This run uses the ASAP7 PDK with modified .lib files. The gates' delay, capacitance and power values were changed, so the results differ from those of the original ASAP7. The other PDK files (.lef, .gds, wire RC) are unchanged.

**src/rtl/audio_pkg.sv**
```systemverilog
// rtl/audio_pkg.sv - shared widths, LFO clamp limit and FSM state type for the tremolo block
package audio_pkg;

    localparam int SAMPLE_W = 16;
    localparam int LFO_W    = 32;
    localparam int GAIN_W   = 16;

    localparam logic signed [LFO_W-1:0] LFO_LIM = 32'sh4000_0000;

    typedef enum logic [1:0] {
        S_IDLE,
        S_GAIN,
        S_MUL,
        S_OUT
    } tremolo_state_t;

endpackage

```
**src/rtl/tremolo_gain.sv**
```systemverilog
// rtl/tremolo_gain.sv - combinational map from (lfo, depth) to a Q0.16 gain
module tremolo_gain
    import audio_pkg::*;
(
    input  logic signed [LFO_W-1:0]  lfo_i,
    input  logic        [3:0]        depth_i,
    output logic        [GAIN_W-1:0] gain_o
);

    logic signed [LFO_W-1:0] lfo_c;
    logic        [LFO_W-1:0] offs;
    logic        [16:0]      u;
    logic        [15:0]      u_sat;
    logic        [15:0]      a;
    logic        [19:0]      scaled;

    always_comb begin
        lfo_c = lfo_i;
        if (lfo_i > LFO_LIM) begin
            lfo_c = LFO_LIM;
        end else if (lfo_i < -LFO_LIM) begin
            lfo_c = -LFO_LIM;
        end
        // Offset range is 0..2^31, so the unsigned view never wraps.
        offs   = lfo_c + LFO_LIM;
        u      = 17'(offs >> 15);
        u_sat  = u[16] ? 16'hFFFF : u[15:0];
        a      = 16'hFFFF - u_sat;
        scaled = 20'(a) * 20'(depth_i);
        gain_o = 16'hFFFF - 16'(scaled >> 4);
    end

endmodule

```
**src/rtl/lfo_tremolo.sv**
```systemverilog
// rtl/lfo_tremolo.sv - LFO-driven tremolo gain stage with valid/ready on both sides
module lfo_tremolo
    import audio_pkg::*;
(
    input  logic                       i_clk,
    input  logic                       i_rst_n,
    input  logic                       i_start,
    input  logic        [3:0]          i_depth,
    input  logic signed [LFO_W-1:0]    i_lfo,
    input  logic signed [SAMPLE_W-1:0] i_sample,
    input  logic                       i_sample_valid,
    output logic                       o_sample_ready,
    output logic signed [SAMPLE_W-1:0] o_sample,
    output logic                       o_sample_valid,
    input  logic                       i_sample_ready
);

    tremolo_state_t             state_q;
    logic signed [SAMPLE_W-1:0] sample_q;
    logic signed [LFO_W-1:0]    lfo_q;
    logic        [3:0]          depth_q;
    logic                       bypass_q;
    logic        [GAIN_W-1:0]   gain_q;
    logic signed [SAMPLE_W-1:0] out_q;
    logic                       valid_q;
    logic                       ready_q;

    logic        [GAIN_W-1:0]   gain_d;
    logic signed [33:0]         prod;
    logic signed [33:0]         rnd;
    logic signed [17:0]         y_wide;
    logic signed [SAMPLE_W-1:0] y_d;

    tremolo_gain u_gain (
        .lfo_i   (lfo_q),
        .depth_i (depth_q),
        .gain_o  (gain_d)
    );

    always_comb begin
        prod   = $signed({{18{sample_q[SAMPLE_W-1]}}, sample_q}) * $signed({18'b0, gain_q});
        rnd    = prod + 34'sd32768;
        y_wide = 18'(rnd >>> 16);
        if (bypass_q) begin
            y_d = sample_q;
        end else if (y_wide > 18'sd32767) begin
            y_d = 16'sh7FFF;
        end else if (y_wide < -18'sd32768) begin
            y_d = 16'sh8000;
        end else begin
            y_d = y_wide[SAMPLE_W-1:0];
        end
    end

    always_ff @(posedge i_clk or negedge i_rst_n) begin
        if (!i_rst_n) begin
            state_q  <= S_IDLE;
            sample_q <= '0;
            lfo_q    <= '0;
            depth_q  <= '0;
            bypass_q <= 1'b0;
            gain_q   <= '0;
            out_q    <= '0;
            valid_q  <= 1'b0;
            ready_q  <= 1'b1;
        end else begin
            case (state_q)
                S_IDLE: begin
                    if (i_sample_valid && ready_q) begin
                        sample_q <= i_sample;
                        lfo_q    <= i_lfo;
                        depth_q  <= i_depth;
                        bypass_q <= !i_start;
                        ready_q  <= 1'b0;
                        state_q  <= S_GAIN;
                    end
                end
                S_GAIN: begin
                    gain_q  <= gain_d;
                    state_q <= S_MUL;
                end
                S_MUL: begin
                    out_q   <= y_d;
                    valid_q <= 1'b1;
                    state_q <= S_OUT;
                end
                S_OUT: begin
                    if (i_sample_ready) begin
                        valid_q <= 1'b0;
                        ready_q <= 1'b1;
                        state_q <= S_IDLE;
                    end
                end
                default: begin
                    valid_q <= 1'b0;
                    ready_q <= 1'b1;
                    state_q <= S_IDLE;
                end
            endcase
        end
    end

    assign o_sample       = out_q;
    assign o_sample_valid = valid_q;
    assign o_sample_ready = ready_q;

endmodule
```
**config.mk**
```make
export PLATFORM = asap7
export DESIGN_NAME = lfo_tremolo
export DESIGN_NICKNAME = d
export VERILOG_FILES = /design/src/rtl/audio_pkg.sv /design/src/rtl/tremolo_gain.sv /design/src/rtl/lfo_tremolo.sv
export SDC_FILE = /design/constraint.sdc
export NUM_CORES = 1
export LEC_CHECK = 0
export ABC_AREA = 1
export BUFFER_PORTS_ARGS = -buffer_cell BUFx2_ASAP7_75t_R
export CORE_MARGIN = 2
export CORE_UTILIZATION = 60
export CORNER = TC
export DETAILED_ROUTE_END_ITERATION = 6
export PLACE_DENSITY = 0.87
export SKIP_LAST_GASP = 1
export SLEW_MARGIN = 20
export SYNTH_ARGS = -nofsm -noshare
export SYNTH_HDL_FRONTEND = slang
export SYNTH_SLANG_ARGS = --single-unit
export TC_NLDM_LIB_FILES = /design/modified/asap7sc7p5t_AO_RVT_TT_nldm_211120.lib /design/modified/asap7sc7p5t_INVBUF_RVT_TT_nldm_220122.lib /design/modified/asap7sc7p5t_OA_RVT_TT_nldm_211120.lib /design/modified/asap7sc7p5t_SIMPLE_RVT_TT_nldm_211120.lib /design/modified/asap7sc7p5t_SEQ_RVT_TT_nldm_220123.lib
```
**constraint.sdc**
```tcl
# times in ps, capacitances in fF
create_clock -name i_clk -period 689 [get_ports i_clk]
set_clock_uncertainty 10 [all_clocks]
set_input_delay 0 -clock i_clk [delete_from_list [all_inputs] [get_ports i_clk]]
set_output_delay 0 -clock i_clk [all_outputs]
set_load 5 [all_outputs]
```
**asap7_excerpts/config.mk**
```make
# From asap7/config.mk (excerpt)
# The design's config.mk overrides what is set with ?=.
export DONT_USE_CELLS          = *x1p*_ASAP7* *xp*_ASAP7*
export DONT_USE_CELLS          += SDF* ICG*
export IO_PLACER_H             ?= M4
export IO_PLACER_V             ?= M5
export PLACE_DENSITY ?= 0.60
export MIN_ROUTING_LAYER       ?= M2
export MIN_CLK_ROUTING_LAYER   ?= M4
export MAX_ROUTING_LAYER       ?= M7
```
**asap7_excerpts/tech.lef**
```lef
# From asap7/lef/asap7_tech_1x_201209.lef (excerpt)
LAYER M1
  TYPE ROUTING ;
  DIRECTION VERTICAL ;
  PITCH 0.036 ;
  WIDTH 0.018 ;
END M1
LAYER M2
  TYPE ROUTING ;
  DIRECTION HORIZONTAL ;
  WIDTH 0.018 ;
  PITCH 0.045 0.036 ;
END M2
LAYER M3
  TYPE ROUTING ;
  DIRECTION VERTICAL ;
  PITCH 0.036 ;
  WIDTH 0.018 ;
END M3
LAYER M4
  TYPE ROUTING ;
  DIRECTION HORIZONTAL ;
  PITCH 0.048 ;
  WIDTH 0.024 ;
END M4
LAYER M5
  TYPE ROUTING ;
  DIRECTION VERTICAL ;
  PITCH 0.048 ;
  WIDTH 0.024 ;
END M5
LAYER M6
  TYPE ROUTING ;
  DIRECTION HORIZONTAL ;
  PITCH 0.064 ;
  WIDTH 0.032 ;
END M6
LAYER M7
  TYPE ROUTING ;
  DIRECTION VERTICAL ;
  PITCH 0.064 ;
  WIDTH 0.032 ;
  TYPE ROUTING ;
  DIRECTION VERTICAL ;
END M7
# From asap7/lef/asap7sc7p5t_28_R_1x_220121a.lef (excerpt)
SITE asap7sc7p5t
  CLASS CORE ;
  SIZE 0.054 BY 0.270 ;
END asap7sc7p5t
```
**asap7_excerpts/setRC.tcl**
```tcl
# From asap7/setRC.tcl (excerpt)
# Resistance in kohm and capacitance in fF, per um of wire. Final timing uses extracted values instead.
set_layer_rc -layer M2 -resistance 4.62311E-02 -capacitance 1.84542E-01
set_layer_rc -layer M3 -resistance 3.63251E-02 -capacitance 1.53955E-01
set_layer_rc -layer M4 -resistance 2.03083E-02 -capacitance 1.89434E-01
set_layer_rc -layer M5 -resistance 1.93005E-02 -capacitance 1.71593E-01
set_layer_rc -layer M6 -resistance 1.18619E-02 -capacitance 1.76146E-01
set_layer_rc -layer M7 -resistance 1.25311E-02 -capacitance 1.47030E-01
set_wire_rc -signal -resistance 3.23151E-02 -capacitance 1.73323E-01
set_wire_rc -clock -resistance 5.13971E-02 -capacitance 1.44549E-01
```
**asap7_excerpts/modified/cells.lib**
```liberty
/* Modified .lib (not the original ASAP7 values) */
/* Excerpt of the modified library that the flow read. It holds, for a selection of cell families,
   the type with the most instances after synthesis (run 1). Some cells of the worst setup path
   after synthesis (run 1) are included. Some of that path's arcs have their delay table, with only
   the index points near the path's slews and loads. Where several tables fit an arc's edges, the
   slowest sets its delay; tables that set no delay on this path are left out. The other tables are
   samples, cut to their first index points. Units and nominal conditions, the same in each file,
   are given once. Everything else is left out. */
/* /design/modified/asap7sc7p5t_AO_RVT_TT_nldm_211120.lib (modified) */
library (asap7sc7p5t_AO_RVT_TT_nldm_211120) {
  delay_model : table_lookup;
  capacitive_load_unit (1,ff);
  leakage_power_unit : "1pW";
  time_unit : "1ps";
  voltage_unit : "1V";
  nom_voltage : 0.7;
  lu_table_template (delay_template_7x7_x1) {
    variable_1 : input_net_transition;
    variable_2 : total_output_net_capacitance;
  }
  cell (AO21x1_ASAP7_75t_R) {
    area : 0.08748;
    leakage_power () {
      value : 107.986;
    }
    pin (Y) {
      direction : output;
      function : "(A1 * A2) + (B)";
    }
    pin (A1) {
      direction : input;
      capacitance : 0.67279;
    }
    pin (A2) {
      direction : input;
      capacitance : 0.689724;
    }
    pin (B) {
      direction : input;
      capacitance : 0.690592;
    }
  }
  cell (AOI21x1_ASAP7_75t_R) {
    area : 0.11664;
    pin (Y) {
      direction : output;
      function : "(!A1 * !B) + (!A2 * !B)";
      timing () {
        related_pin : "A2";
        timing_sense : negative_unate;
        timing_type : combinational;
        cell_fall (delay_template_7x7_x1) {
          index_1 ("5, 10, 20, 40");
          index_2 ("0.72, 1.44, 2.88");
          values ( \
            "4.21794, 5.35234, 7.58641", \
            "4.87326, 6.01517, 8.25487", \
            "5.92105, 7.21516, 9.55843", \
            "7.49563, 9.06088, 11.7897" \
          );
        }
      }
    }
    pin (A1) {
      direction : input;
      capacitance : 1.34615;
    }
    pin (A2) {
      direction : input;
      capacitance : 1.16558;
    }
    pin (B) {
      direction : input;
      capacitance : 1.37259;
    }
  }
}
/* /design/modified/asap7sc7p5t_INVBUF_RVT_TT_nldm_220122.lib (modified) */
library (asap7sc7p5t_INVBUF_RVT_TT_nldm_211120) {
  lu_table_template (delay_template_7x7_x1) {
    variable_1 : input_net_transition;
    variable_2 : total_output_net_capacitance;
  }
  cell (BUFx2_ASAP7_75t_R) {
    area : 0.0729;
    leakage_power () {
      value : 94.1339;
    }
    pin (Y) {
      direction : output;
      function : "A";
      timing () {
        related_pin : "A";
        timing_sense : positive_unate;
        timing_type : combinational;
        cell_rise (delay_template_7x7_x1) {
          index_1 ("10, 20, 40, 80");
          index_2 ("5.76, 11.52, 23.04");
          values ( \
            "16.7447, 23.5342, 37.0037", \
            "18.6057, 25.3935, 38.891", \
            "21.9025, 28.7194, 42.1822", \
            "26.3228, 33.1763, 46.6709" \
          );
        }
      }
    }
    pin (A) {
      direction : input;
      capacitance : 0.448794;
    }
  }
  cell (INVx1_ASAP7_75t_R) {
    area : 0.04374;
    leakage_power () {
      value : 59.8558;
    }
    pin (Y) {
      direction : output;
      function : "!A";
      timing () {
        related_pin : "A";
        timing_sense : negative_unate;
        timing_type : combinational;
        cell_fall (delay_template_7x7_x1) {
          index_1 ("20, 40, 80");
          index_2 ("0.72, 1.44, 2.88");
          values ( \
            "5.15411, 6.82089, 9.38487", \
            "6.76719, 9.08953, 12.5374", \
            "8.85233, 12.0961, 16.9303" \
          );
        }
      }
    }
    pin (A) {
      direction : input;
      capacitance : 0.669522;
    }
  }
}
/* /design/modified/asap7sc7p5t_OA_RVT_TT_nldm_211120.lib (modified) */
library (asap7sc7p5t_OA_RVT_TT_nldm_211120) {
  lu_table_template (delay_template_7x7_x1) {
    variable_1 : input_net_transition;
    variable_2 : total_output_net_capacitance;
  }
  cell (OAI21x1_ASAP7_75t_R) {
    area : 0.11664;
    leakage_power () {
      value : 107.865;
    }
    pin (Y) {
      direction : output;
      function : "(!A1 * !A2) + (!B)";
      timing () {
        related_pin : "A2";
        timing_sense : negative_unate;
        timing_type : combinational;
        cell_rise (delay_template_7x7_x1) {
          index_1 ("5, 10, 20");
          index_2 ("0.72, 1.44, 2.88, 5.76, 11.52, 23.04");
          values ( \
            "5.88935, 7.50593, 10.7141, 17.0725, 29.7797, 55.1627", \
            "6.66381, 8.28489, 11.5044, 17.8795, 30.5839, 55.9456", \
            "8.07023, 9.80896, 13.028, 19.4086, 32.0936, 57.5426" \
          );
        }
      }
    }
    pin (A1) {
      direction : input;
      capacitance : 1.33488;
    }
    pin (A2) {
      direction : input;
      capacitance : 1.143;
    }
    pin (B) {
      direction : input;
      capacitance : 1.50083;
    }
  }
}
/* /design/modified/asap7sc7p5t_SIMPLE_RVT_TT_nldm_211120.lib (modified) */
library (asap7sc7p5t_SIMPLE_RVT_TT_nldm_211120) {
  lu_table_template (delay_template_7x7_x1) {
    variable_1 : input_net_transition;
    variable_2 : total_output_net_capacitance;
  }
  power_lut_template (power_template_7x7_x1) {
    variable_1 : input_transition_time;
    variable_2 : total_output_net_capacitance;
  }
  cell (AND2x2_ASAP7_75t_R) {
    area : 0.08748;
    leakage_power () {
      value : 166.262;
    }
    pin (Y) {
      direction : output;
      function : "(A * B)";
      timing () {
        related_pin : "A";
        timing_sense : positive_unate;
        timing_type : combinational;
        cell_rise (delay_template_7x7_x1) {
          index_1 ("5, 10, 20");
          index_2 ("1.44, 2.88, 5.76");
          values ( \
            "12.1654, 14.4087, 18.3062", \
            "12.9237, 15.1602, 19.0727", \
            "14.369, 16.6017, 20.5042" \
          );
        }
      }
    }
    pin (A) {
      direction : input;
      capacitance : 0.492993;
    }
    pin (B) {
      direction : input;
      capacitance : 0.536848;
    }
  }
  cell (FAx1_ASAP7_75t_R) {
    area : 0.20412;
    leakage_power () {
      value : 205.823;
    }
    pin (CON) {
      direction : output;
      function : "(!A * !B) + (!A * !CI) + (!B * !CI)";
      timing () {
        related_pin : "B";
        timing_sense : negative_unate;
        timing_type : combinational;
        when : "(A * !CI)";
        cell_fall (delay_template_7x7_x1) {
          index_1 ("5, 10, 20");
          index_2 ("1.44, 2.88");
          values ( \
            "15.39, 21.8087", \
            "16.5748, 22.9986", \
            "19.0781, 25.5622" \
          );
        }
      }
      internal_power () {
        related_pin : "CI";
        when : "(!A * B)";
        rise_power (power_template_7x7_x1) {
          index_1 ("5, 10");
          index_2 ("0.72, 1.44, 2.88");
          values ( \
            "0.257004, 0.258002, 0.258947", \
            "0.255186, 0.256065, 0.257227" \
          );
        }
      }
    }
    pin (SN) {
      direction : output;
      function : "(A * B * !CI) + (A * !B * CI) + (!A * B * CI) + (!A * !B * !CI)";
    }
    pin (A) {
      direction : input;
      capacitance : 1.91831;
    }
    pin (B) {
      direction : input;
      capacitance : 2.09655;
    }
    pin (CI) {
      direction : input;
      capacitance : 1.56918;
    }
  }
  cell (NAND2x1_ASAP7_75t_R) {
    area : 0.08748;
    leakage_power () {
      value : 112.22;
    }
    pin (Y) {
      direction : output;
      function : "(!A) + (!B)";
      timing () {
        related_pin : "A";
        timing_sense : negative_unate;
        timing_type : combinational;
        cell_fall (delay_template_7x7_x1) {
          index_1 ("20, 40, 80");
          index_2 ("0.72, 1.44");
          values ( \
            "7.97752, 9.85567", \
            "9.9168, 12.2318", \
            "12.2139, 15.3847" \
          );
        }
      }
      internal_power () {
        related_pin : "B";
        rise_power (power_template_7x7_x1) {
          index_1 ("5, 10");
          index_2 ("0.72, 1.44, 2.88");
          values ( \
            "0.145421, 0.151206, 0.155891", \
            "0.1397, 0.144233, 0.149475" \
          );
        }
      }
    }
    pin (A) {
      direction : input;
      capacitance : 1.11891;
    }
    pin (B) {
      direction : input;
      capacitance : 1.11907;
    }
  }
  cell (NOR2x1_ASAP7_75t_R) {
    area : 0.08748;
    leakage_power () {
      value : 59.9058;
    }
    pin (Y) {
      direction : output;
      function : "(!A * !B)";
      timing () {
        related_pin : "A";
        timing_sense : negative_unate;
        timing_type : combinational;
        cell_rise (delay_template_7x7_x1) {
          index_1 ("5, 10");
          index_2 ("0.72, 1.44, 2.88");
          values ( \
            "8.9263, 11.6247, 16.9406", \
            "10.3724, 13.0921, 18.4357" \
          );
        }
      }
    }
    pin (A) {
      direction : input;
      capacitance : 0.991346;
    }
    pin (B) {
      direction : input;
      capacitance : 1.00701;
    }
  }
  cell (OR2x2_ASAP7_75t_R) {
    area : 0.08748;
    leakage_power () {
      value : 106.632;
    }
    pin (Y) {
      direction : output;
      function : "(A) + (B)";
      timing () {
        related_pin : "A";
        timing_sense : positive_unate;
        timing_type : combinational;
        cell_rise (delay_template_7x7_x1) {
          index_1 ("5, 10, 20");
          index_2 ("1.44, 2.88");
          values ( \
            "9.53195, 11.27", \
            "10.4408, 12.1871", \
            "12.1756, 13.8994" \
          );
        }
      }
    }
    pin (A) {
      direction : input;
      capacitance : 0.638463;
    }
    pin (B) {
      direction : input;
      capacitance : 0.656163;
    }
  }
  cell (TIEHIx1_ASAP7_75t_R) {
    area : 0.04374;
    leakage_power () {
      value : 0.675161;
    }
    pin (H) {
      direction : output;
      function : "1";
    }
  }
  cell (XOR2x2_ASAP7_75t_R) {
    area : 0.16038;
    leakage_power () {
      value : 208.187;
    }
    pin (Y) {
      direction : output;
      function : "(A * !B) + (!A * B)";
      timing () {
        related_pin : "A";
        timing_sense : positive_unate;
        timing_type : combinational;
        when : "!B";
        cell_rise (delay_template_7x7_x1) {
          index_1 ("5, 10, 20");
          index_2 ("1.44, 2.88, 5.76");
          values ( \
            "17.022, 19.9089, 24.8565", \
            "17.9134, 20.7983, 25.7458", \
            "19.5663, 22.4377, 27.368" \
          );
        }
      }
    }
    pin (A) {
      direction : input;
      capacitance : 1.12342;
    }
    pin (B) {
      direction : input;
      capacitance : 1.18588;
    }
  }
}
/* /design/modified/asap7sc7p5t_SEQ_RVT_TT_nldm_220123.lib (modified) */
library (asap7sc7p5t_SEQ_RVT_TT_nldm_220123) {
  lu_table_template (delay_template_7x7) {
    variable_1 : input_net_transition;
    variable_2 : total_output_net_capacitance;
  }
  power_lut_template (passive_power_template_7x1) {
    variable_1 : input_transition_time;
  }
  cell (DFFASRHQNx1_ASAP7_75t_R) {
    area : 0.37908;
    leakage_power () {
      value : 219.302;
    }
    pin (QN) {
      direction : output;
      function : "IQN";
      timing () {
        related_pin : "CLK";
        timing_sense : non_unate;
        timing_type : rising_edge;
        cell_fall (delay_template_7x7) {
          index_1 ("5, 10, 20");
          index_2 ("0.72, 1.44");
          values ( \
            "28.774, 31.9732", \
            "29.7153, 32.9218", \
            "31.5619, 34.7693" \
          );
        }
      }
    }
    pin (CLK) {
      direction : input;
      capacitance : 0.564737;
      internal_power () {
        when : "(!D * !RESETN * !SETN * !QN)";
        rise_power (passive_power_template_7x1) {
          index_1 ("5, 10, 20");
          values ( \
            "0.336438, 0.332776, 0.326627" \
          );
        }
      }
    }
    pin (D) {
      direction : input;
      capacitance : 0.685248;
    }
    pin (RESETN) {
      direction : input;
      capacitance : 0.902544;
    }
    pin (SETN) {
      direction : input;
      capacitance : 1.31693;
    }
    ff (IQN,IQNN) {
      clear : "!SETN";
      clocked_on : "CLK";
      next_state : "!D";
      preset : "!RESETN";
    }
  }
}
```
The following results are with the modified .lib, not the original.
* Yosys cells after proc, flatten, opt, wreduce, memory -nomap -nowiden
Cells that the tools add are included.
** Operators by class
- Shifts and indexed selects :: 0
- $mul :: 2
- Reduce and logical (&&, ||, !) cells :: 9
- Magnitude comparators :: 4
- Divide/modulo/power cells :: 0
- Add/sub/neg operators :: 4
- Muxes and demuxes :: 14
- Bitwise operators :: 0
- Eq/ne operators :: 5
** Operator list (number)
- 16-bit two-way mux :: 4
- 32-bit two-way mux :: 2
- 33-bit by 17-bit adder with 34-bit output, second input constant :: 1
- 16-bit by 17-bit multiplier with 33-bit output :: 1
- 32-bit adder, second input constant :: 1
- 32-bit > comparator, second input constant :: 1
- 32-bit by 31-bit less-than comparator with 1-bit output, second input constant :: 1
- 16-bit subtractor, first input constant :: 2
- 16-bit by 4-bit multiplier with 20-bit output :: 1
- 18-bit by 16-bit > comparator with 1-bit output, second input constant :: 1
- 18-bit by 16-bit less-than comparator with 1-bit output, second input constant :: 1
- 2-bit one-hot mux with 4 select lines :: 1
- 2-bit AND reduction :: 3
- 2-bit equality test, second input constant :: 2
- 2-bit two-way mux :: 2
- 2-bit != test, second input constant :: 2
- 1-bit one-hot mux with 2 select lines :: 2
- 2-bit nonzero test :: 2
- 1-bit two-way mux :: 3
- 3-bit AND reduction :: 1
- 2-bit by 1-bit equality test with 1-bit output, second input constant :: 1
- 2-bit logical NOT :: 1
- 1-bit logical AND :: 1
- 1-bit logical NOT :: 1
** Word-level totals
- Output and inout port bits :: 18
- Bits in latches :: 0
- Logic and storage cells :: 47
- Input bits :: 57
- Memory bits (writable) :: 0
- ROM bits :: 0
- Register bits after elaboration :: 89
- Memories kept :: 0

* Longest topological paths before layout
Gate-level depths: netlist (run 1).
- Depth in word-level cells :: 8
- Depth in mapped cells :: 33
- Depth with buffers taken out :: 33

* By module
Synthesis (run 1) repeated with hierarchy kept, for this count alone.
** Second synthesis, totals
- Cell total of the unflattened synthesis :: 2193
- Area, all modules :: 229.241 um^2
** By module, submodules not included
- lfo_tremolo :: sequential area each 33.738 um^2, times used 1, cells each 1844, area each 194.366 um^2
- tremolo_gain :: sequential area each 0.000 um^2, times used 1, cells each 349, area each 34.875 um^2

* Worst setup path before layout (run 1)
Ideal clock, no wire load.
- Path kind :: flip-flop to flip-flop
- Start point :: register sample_q[3]
- End point :: register out_q[14] (netlist: o_sample[14])
- Period minus slack after synthesis :: 548.2 ps
- Setup time :: 10.3 ps
- Arrival time :: 527.9 ps
- Path buffers :: 5
- Data required time :: 668.7 ps
- Slack :: 140.8 ps
- Stages on the path, launching flop included :: 30
- Path through :: DFFASRHQNx1 > BUFx2 > INVx1 > BUFx2 > NAND2x1 > INVx1 > FAx1 > INVx1 > FAx1 > BUFx2 > INVx1 > AND4x1 > BUFx2 > FAx1 > XOR2x2 > FAx1 > INVx1 > AND2x2 > INVx1 > AOI21x1 > OAI21x1 > AOI21x1 > OAI21x1 > AOI21x1 > OAI21x1 > AOI21x1 > OAI21x1 > BUFx2 > AOI21x1 > OAI21x1
** Between the ends
- Longest elaborated chain between the ends :: 6
- Elaborated cells between the ends (all ways) :: 7
- Those cells by class :: add/sub: 1; mul: 1; order compare: 2; mux: 3
** RTL lines
- start, declared :: line lfo_tremolo.sv:19 : logic signed [SAMPLE_W-1:0] sample_q;
- start signal, assigned :: line lfo_tremolo.sv:70 : sample_q <= i_sample;
- 16-bit by 17-bit multiplier with 33-bit output * :: line lfo_tremolo.sv:41 : prod = $signed({{18{sample_q[SAMPLE_W-1]}}, sample_q}) * $signed({18'b0, gain_q});
- 33-bit by 17-bit adder with 34-bit output * :: line lfo_tremolo.sv:42 : rnd = prod + 34'sd32768;
- 18-bit by 16-bit less-than comparator with 1-bit output :: line lfo_tremolo.sv:48 : end else if (y_wide < -18'sd32768) begin
- 16-bit two-way mux :: line lfo_tremolo.sv:48
- 16-bit two-way mux * :: line lfo_tremolo.sv:46 : end else if (y_wide > 18'sd32767) begin
- 16-bit two-way mux * :: line lfo_tremolo.sv:44 : if (bypass_q) begin
- end signal, assigned :: line lfo_tremolo.sv:83 : out_q <= y_d;
- end, declared :: line lfo_tremolo.sv:24 : logic signed [SAMPLE_W-1:0] out_q;
Mark *: on every way between the ends. The rest lies on a longest branch, timed or not.
A chain may end at the register's enable or synchronous reset.

* Worst setup path after layout (run 1)
- Start point :: register sample_q[3]
- End point :: register out_q[6] (netlist: o_sample[6])
The elaborated chain is that of the path after synthesis.

* The excerpt's cells in the synthesized netlist (run 1)
** Instances and area
- INVx1 :: number 621, area of all instances 27.163 um^2
- NAND2x1 :: number 321, area of all instances 28.081 um^2
- FAx1 :: number 210, area of all instances 42.865 um^2
- AND2x2 :: number 117, area of all instances 10.235 um^2
- XOR2x2 :: number 105, area of all instances 16.840 um^2
- AO21x1 :: number 102, area of all instances 8.923 um^2
- DFFASRHQNx1 :: number 74, area of all instances 28.052 um^2
- BUFx2 :: number 69, area of all instances 5.030 um^2
- OAI21x1 :: number 66, area of all instances 7.698 um^2
- AOI21x1 :: number 48, area of all instances 5.599 um^2
- OR2x2 :: number 32, area of all instances 2.799 um^2
- NOR2x1 :: number 28, area of all instances 2.449 um^2
- TIEHIx1 :: number 1, area of all instances 0.044 um^2
- other types (24) :: number 184, area of all instances 20.762 um^2
- all cells :: number 1978, area of all instances 206.540 um^2

* Slew, load and delay along the worst setup path after synthesis (run 1)
Ideal clock, no wire load.
** Start of the path
- Path kind :: flip-flop to flip-flop
- Clock arrival at the launching flip-flop :: 0.0 ps
** Arcs
- DFFASRHQNx1 :: arc CLK -> QN, edges rise -> fall, slew at the input 0.0 ps, fanout 1, load 0.45 fF, arc delay 26.6 ps, arrival at the output 26.6 ps
- BUFx2 :: arc A -> Y, edges fall -> fall, slew at the input 10.3 ps, fanout 5, load 4.25 fF, arc delay 15.2 ps, arrival at the output 41.9 ps
- INVx1 :: arc A -> Y, edges fall -> rise, slew at the input 11.1 ps, fanout 8, load 8.34 fF, arc delay 20.0 ps, arrival at the output 61.9 ps
- BUFx2 :: arc A -> Y, edges rise -> rise, slew at the input 38.2 ps, fanout 10, load 10.57 fF, arc delay 27.3 ps, arrival at the output 89.2 ps
- NAND2x1 :: arc A -> Y, edges rise -> fall, slew at the input 29.4 ps, fanout 1, load 0.67 fF, arc delay 8.7 ps, arrival at the output 97.9 ps
- INVx1 :: arc A -> Y, edges fall -> rise, slew at the input 9.6 ps, fanout 1, load 2.10 fF, arc delay 7.2 ps, arrival at the output 105.1 ps
- FAx1 :: arc B -> CON, edges rise -> fall, slew at the input 10.7 ps, fanout 2, load 1.87 fF, arc delay 18.7 ps, arrival at the output 123.8 ps
- FAx1 :: arc CON -> SN, edges fall -> rise, slew at the input 27.9 ps, fanout 1, load 0.67 fF, arc delay 14.0 ps, arrival at the output 137.8 ps
- INVx1 :: arc A -> Y, edges rise -> fall, slew at the input 26.6 ps, fanout 1, load 2.10 fF, arc delay 8.9 ps, arrival at the output 146.7 ps
- FAx1 :: arc B -> CON, edges fall -> rise, slew at the input 10.2 ps, fanout 2, load 1.84 fF, arc delay 24.0 ps, arrival at the output 170.7 ps
- FAx1 :: arc CON -> SN, edges rise -> fall, slew at the input 40.0 ps, fanout 1, load 0.45 fF, arc delay 12.7 ps, arrival at the output 183.3 ps
- BUFx2 :: arc A -> Y, edges fall -> fall, slew at the input 16.6 ps, fanout 5, load 4.79 fF, arc delay 17.1 ps, arrival at the output 200.5 ps
- [... 8 more ...]
- INVx1 :: arc A -> Y, edges fall -> rise, slew at the input 7.3 ps, fanout 1, load 1.33 fF, arc delay 5.2 ps, arrival at the output 402.7 ps
- AOI21x1 :: arc A1 -> Y, edges rise -> fall, slew at the input 7.3 ps, fanout 1, load 1.14 fF, arc delay 5.4 ps, arrival at the output 408.0 ps
- OAI21x1 :: arc A2 -> Y, edges fall -> rise, slew at the input 7.4 ps, fanout 1, load 1.17 fF, arc delay 7.3 ps, arrival at the output 415.3 ps
- AOI21x1 :: arc A2 -> Y, edges rise -> fall, slew at the input 10.2 ps, fanout 2, load 2.31 fF, arc delay 7.4 ps, arrival at the output 422.7 ps
- OAI21x1 :: arc A2 -> Y, edges fall -> rise, slew at the input 10.7 ps, fanout 2, load 2.19 fF, arc delay 10.1 ps, arrival at the output 432.8 ps
- AOI21x1 :: arc A2 -> Y, edges rise -> fall, slew at the input 15.2 ps, fanout 2, load 2.16 fF, arc delay 7.8 ps, arrival at the output 440.5 ps
- OAI21x1 :: arc A2 -> Y, edges fall -> rise, slew at the input 10.5 ps, fanout 3, load 3.35 fF, arc delay 12.6 ps, arrival at the output 453.2 ps
- AOI21x1 :: arc A2 -> Y, edges rise -> fall, slew at the input 20.7 ps, fanout 1, load 1.14 fF, arc delay 6.7 ps, arrival at the output 459.9 ps
- OAI21x1 :: arc A2 -> Y, edges fall -> rise, slew at the input 8.1 ps, fanout 7, load 8.10 fF, arc delay 22.7 ps, arrival at the output 482.6 ps
- BUFx2 :: arc A -> Y, edges rise -> rise, slew at the input 43.3 ps, fanout 10, load 12.08 fF, arc delay 29.7 ps, arrival at the output 512.4 ps
- AOI21x1 :: arc A1 -> Y, edges rise -> fall, slew at the input 33.3 ps, fanout 1, load 1.14 fF, arc delay 8.9 ps, arrival at the output 521.3 ps
- OAI21x1 :: arc A2 -> Y, edges fall -> rise, slew at the input 9.9 ps, fanout 1, load 0.69 fF, arc delay 6.6 ps, arrival at the output 527.9 ps
** End of the path
- Arrival time :: 527.9 ps
- Data required time :: 668.7 ps
- Slack :: 140.8 ps

The following results are with the modified .lib, not the original.
==> flow_summary.toml, run 1 <==
[setup_path]
path_max_fanout = 15
critPathRequiredTime_ps = 707
worstSetupPathType = "reg2reg"
crit_path_start_kind = "flip-flop"
cp.arrival_ps = 679
endpoint_kind = "flip-flop"

[floorplan]
start_util_pct = 60.9
core_area_um2 = 339
rows = 68
die_y_um = 22.6
dieArea_um2 = 509
die_w_um = 22.6
pin_count = 75

[grt]
grt_overflow = 0
grt_pass1_vias = 15842
grt_pass1_wl_mm = 7.93
grt_start_max_net_pins = 50
grtUsageTotal_pct = 11.9

[synthesis]
syn_avg_cell_area_um2 = 0.104
synth_adder_area_share_pct = 20.8
yosys_register_bits = 74
synthSimpleGateAreaFrac_pct = 23.8
synth.distinct_cells = 37
syn_inst = 1978
synth_area_um2 = 207
yosysTopAreaCell = "FAx1"
seq_area_frac_synth_pct = 13.6
synthXorXnorAreaFrac_pct = 9.66
yosysTopAreaCellShare_pct = 20.8
synth_comb_area_leader = "simple AND/OR/NAND/NOR gates"
ys.flop_type = "DFFASRHQNx1"
synth_area_leaders = "FAx1 21%, NAND2x1 14%, DFFASRHQNx1 14%, INVx1 13%, XOR2x2 8.2%"
ys_warn_count = 1
synth_compound_area_share_pct = 16.1
async_reset_ff_share_pct = 100

[sta]
hold_viol = 0
rsz0062_at_grt = "false"
finalSetupViolCount = 0
finalCritPeriodShare_pct = 95.9
maxSlewViolCount = 0
tightestPinTransition_ps = 186
fin_crit_ps = 661
relSlewSlack_pct = 41.8
fmax_mhz = 1510
finalSetupTns_ps = 0

[finish]
final_cells = 2377
fillCellCount = 1388
utilization_pct = 67.4
nNetsFinal = 2503
antenna_cells = 0
areaGrowthSynthToFinish_pct = 10.7
drive_gt1_share_pct = 26.8

[drt]
totalWireLength_mm = 4.97
route.detailed.drc = 0
drt-wirelength-per-cell_um = 2.09
first_iter_violations = 394
vias = 16485
postRouteAntennaNets = 0
viasPerCell = 6.94
drt_pass1_iterations = 4

[place]
port_buffers = 59
dp.final_hpwl_mm = 3.46
gp_congestion = 0.614
place_inst = 2195

[clocking]
cts_sinks = 74
root_buffer = "BUFx4"
cts_tree = "built"
path_clk_slew_ps = 22
h-tree-depth = 3
clk_path_buf_depth = 2
clk_latency_ps = 41
ctsResizeCount = 0
cts_made_buffers = 9

[job]
drv_cap = 0

[min_path]
min_path_type = "in2reg"

[status]
run_status = "finished clean"
-- worst paths after layout --
check / from / to / slack (ps) / cells after the start
min in group asynchronous: i_rst_n / lfo_q[16]$_DFFE_PN0P_ / 3 / 5
max in group asynchronous: i_rst_n / sample_q[3]$_DFFE_PN0P_ / 624 / 5
min: i_lfo[19] / lfo_q[19]$_DFFE_PN0P_ / 0.5 / 6
max: sample_q[3]$_DFFE_PN0P_ / o_sample[6]$_DFFE_PN0P_ / 28 / 23
min reg2reg: o_sample[11]$_DFFE_PN0P_ / o_sample[11]$_DFFE_PN0P_ / 27 / 2
max reg2reg: sample_q[3]$_DFFE_PN0P_ / o_sample[6]$_DFFE_PN0P_ / 28 / 23
-- metal layers --
metal	GRT usage (%)	vias to the layer above	wire length, um
M7	0	-	0
M4	2.11	247	601
M3	29.0	1530	2870
M6	0	0	0
M1	-	5693	-
M5	3.41	0	259
M2	22.4	9015	1240
-- cell type report --
cell class / instances / area, um2 / share of cell area [%]
multi-input cells: 1204 / 145 / 63.6
well taps: 136 / 3.97 / 1.74
tie cells: 74 / 3.24 / 1.42
inverters: 627 / 27.6 / 12.1
clock buffers: 10 / 1.12 / 0.491
clock inverters: 6 / 1.04 / 0.453
repair buffers: 246 / 18.2 / 7.98
flip-flops and latches: 74 / 28.1 / 12.3
-- flip-flops by register name, indices dropped and copies added (netlist names) --
name            count
o_sample_ready      1
sample_q           16
o_sample           16
depth_q             4
lfo_q              17
bypass_q            1
o_sample_valid      1
gain_q             16
state_q             2
-- critical path, stage by stage, from the launching register on --
cell	delay, ps
DFFASRHQNx1	45
INVx1	10
NAND2x1	7
INVx1	7
FAx1	108
XOR2x2	44
AND2x2	14
FAx1	114
INVx1	32
OAI21x1	18
FAx1	62
INVx1	10
AND2x2	14
INVx1	5
AOI21x1	7
OAI21x1	6
AOI21x1	11
AOI21x1	10
OAI21x1	10
OR2x2	11
AOI21x1	5
OAI21x1	56
AOI21x1	16
OAI21x1	9
-- cell usage after synthesis (5+ instances only) --
cell / n
BUFx2: 69
AO21x1: 102
AOI21x1: 48
NAND2x1: 321
FAx1: 210
OR3x1: 30
AND3x1: 20
XOR2x2: 105
AND2x2: 117
XNOR2x2: 15
OAI21x1: 66
INVx1: 621
NOR2x1: 28
DFFASRHQNx1: 74
OR2x2: 32
OA21x2: 53
OA211x2: 5
AO32x1: 17
AOI22x1: 9
-- kinds of logic after synthesis --
group           count (synthesis)
buf+inv                       699
simple gates                  558
fa+ha+maj                     211
flops                          74
other cells                     1
compound gates                311
xor+xnor                      124
-- per-stage QoR --
stage	instance area, um2	hold slack [ps]	setup WS [ps]
floorplan	210	-24.7	141
global placement	214	5.72	46.2
detailed placement	214	5.82	37.3
CTS	229	0.656	34.4
global route	229	0.580	10.0
finish	229	0.494	27.9
-- placed cells by master (no fill, tap or decap), drive strengths merged, types with 3 or more instances in the layout --
cell | Yosys | layout
INV | 627 | 631
NAND2 | 325 | 325
BUF | 72 | 256
FA | 210 | 210
AND2 | 117 | 117
XOR2 | 109 | 109
AO21 | 102 | 102
DFFASRHQN | 74 | 74
TIEHI | 1 | 74
OAI21 | 66 | 66
OA21 | 53 | 53
AOI21 | 48 | 48
OR2 | 32 | 32
OR3 | 30 | 30
NOR2 | 28 | 28
AND3 | 20 | 20
AO32 | 17 | 17
XNOR2 | 15 | 15
AOI22 | 9 | 9
OA211 | 5 | 5
AOI211 | 4 | 4
OAI22 | 3 | 3
AND4 | 3 | 3
-- repair_timing --
item                      4_1_cts  5_1_grt
hold buffers                  166        0
setup buffers                   0        0
hold endpoints to repair       67        0
Power of run 1 is not shown: default switching activity piles up to over one toggle a cycle in this logic, so the estimate is an artifact.
==> run 2, diff against run 1 <==
PLACE_DENSITY = 0.78   (was 0.87)
The following results are with the modified .lib, not the original.
==> run 2 against run 1 <==
  * Count of clock-buffer cells in the layout did not move
  * Sequential share of layout area is essentially flat
  * Non-clock buffer count up 6
  * Register-to-register slack got worse by 7 ps
  * First-iteration DRC count decreased by 9.6%
  * Routed wire length is 8.6% lower
  * Die area did not move
  * Critical endpoint is now o_sample[4]$_DFFE_PN0P_
==> flow_summary.toml, run 2 (synthesized netlist as in run 1, its figures left out) <==
[finish]
nNetsFinal = 2509
largest_register_ffs = 17
final_cell_mix = "621 x INVx1, 321 x NAND2x1, 226 x BUFx2"
layout_commonest_cell = "INVx1"
largest_register = "lfo_q"
antenna_cells = 0
areaGrowthSynthToFinish_pct = 11.0
drive_gt1_share_pct = 27.0

[drt]
drt-m2-wl_mm = 1.32
postRouteAntennaNets = 0
wl_m3_mm = 2.62
first_iter_violations = 356
vias = 15559
drt_pass1_iterations = 4
route.detailed.drc = 0
totalWireLength_mm = 4.55
viasPerCell = 6.53
drt-wirelength-per-cell_um = 1.91
wl_m4_um = 479

[grt]
grt_start_max_net_pins = 75
use_m4_pct = 1.86
grt_pass1_vias = 15300
grtUsagem3_pct = 26.2
busiest_layer = "M3"
m2_usage_pct = 22.5
grt_overflow = 0
grt_pass1_wl_mm = 7.40
grtUsageTotal_pct = 11.0

[sta]
tightestPinTransition_ps = 159
relSlewSlack_pct = 50.2
hold_viol = 0
fin_crit_ps = 668
timing.final.ws_setup_ps = 21.2
finalCritPeriodShare_pct = 96.9
maxSlewViolCount = 0
rsz0062_at_grt = "false"
fmax_mhz = 1500
finalSetupViolCount = 0
finalSetupTns_ps = 0

[setup_path]
critPathRequiredTime_ps = 706
cp_slowest_cell = "FAx1"
cp.arrival_ps = 684
endpoint_kind = "flip-flop"
regToRegSetupSlack_ps = 21
timing.rr.start = "sample_q[3]$_DFFE_PN0P_"
r2r-end = "o_sample[4]$_DFFE_PN0P_"
crit_path_start_kind = "flip-flop"
worstSetupPathType = "reg2reg"
r2r_cells = 23
path_max_fanout = 15
max_stage_delay_ps = 116
crit_chain = "INVx1 -> NAND2x1 -> INVx1 -> FAx1 -> XOR2x2 -> AND2x2 -> FAx1 -> INVx1 -> OAI21x1 -> FAx1 -> INVx1 -> AND2x2 -> INVx1 -> AOI21x1 -> OAI21x1 -> AOI21x1 -> AOI21x1 -> OAI21x1 -> OR2x2 -> AOI21x1 -> OAI21x1 -> AOI22x1 -> OAI21x1"

[clocking]
cts_sinks = 74
clk_path_buf_depth = 2
h-tree-depth = 3
path_clk_slew_ps = 22
cts_made_buffers = 9
post-cts-setup-buffer-count = 0
root_buffer = "BUFx4"
cts_tree = "built"
clk_latency_ps = 40

[job]
drv_cap = 0

[floorplan]
dieArea_um2 = 509
start_util_pct = 60.9
rows = 68
die_y_um = 22.6
core_area_um2 = 339
pin_count = 75
die_w_um = 22.6

[place]
gp_congestion = 0.616
dp.final_hpwl_mm = 3.47
pre_cts_ws_ps = 33.8
port_buffers = 59

[min_path]
hold_path_end = "lfo_q[21]$_DFFE_PN0P_"
min_path_cells = 6
hold_start = "i_lfo[21]"
min_path_type = "in2reg"

[status]
run_status = "finished clean"
==> run 2: worst max path at each step <==
stage	to	slack, ps	cells past startpoint	start
5_1_grt	o_sample[12]$_DFFE_PN0P_	3	23	sample_q[3]$_DFFE_PN0P_
3_5_place_dp	o_sample[1]$_DFFE_PN0P_	34	23	sample_q[3]$_DFFE_PN0P_
4_1_cts	o_sample[4]$_DFFE_PN0P_	31	23	sample_q[3]$_DFFE_PN0P_
2_1_floorplan	o_sample[14]$_DFFE_PN0P_	141	29	sample_q[3]$_DFFE_PN0P_
3_3_place_gp	o_sample[1]$_DFFE_PN0P_	47	23	sample_q[3]$_DFFE_PN0P_
6_report	o_sample[4]$_DFFE_PN0P_	21	23	sample_q[3]$_DFFE_PN0P_
==> run 2: what timing repair did <==
item / CTS / global route
resized for setup: 0 / 0
hold buffers: 161 / 6
endpoints found under the hold margin: 42 / 42
==> run 2: area by class of cell <==
| type | count | area (um2) |
|---|---|---|
| clock buffers | 10 | 1.04 |
| clock inverters | 6 | 0.773 |
| fillers | 1713 | 110 |
| inverters | 627 | 27.6 |
| multi-input cells | 1204 | 145 |
| flip-flops and latches | 74 | 28.1 |
| well taps | 136 | 3.97 |
| tie cells | 74 | 3.24 |
| repair buffers | 252 | 19.2 |
==> run 2: routing by layer <==
metal	part of all wire, %	up-vias
M1	-	5705
M2	29	8679
M3	58	1071
M4	11	104
M5	2.7	0
M6	0	0
M7	0	-
==> run 2: stage by stage <==
| step | cells | utilization, % | hold slack [ps] | cell area (um2) |
|---|---|---|---|---|
| floorplan | 2051 | - | -24.7 | 210 |
| global placement | 2198 | 63.3 | 5.73 | 215 |
| detailed placement | 2198 | 63.3 | 5.79 | 215 |
| CTS | 2375 | 67.3 | 0.767 | 228 |
| global route | 2383 | 67.6 | 0.208 | 229 |
| finish | 2383 | 67.6 | 0.834 | 229 |
==> run 2: critical path, delay by kind of cell, from the launching register on <==
family	cells	cell delay, ps
adders and majority gates	3	293
AOI/OAI and AO/OA	10	146
buffers and inverters	5	63
and+or+nand+nor	4	46
xor gates and xnor gates	1	45
DFF	1	44
Power of run 2 is left out for the same reason.
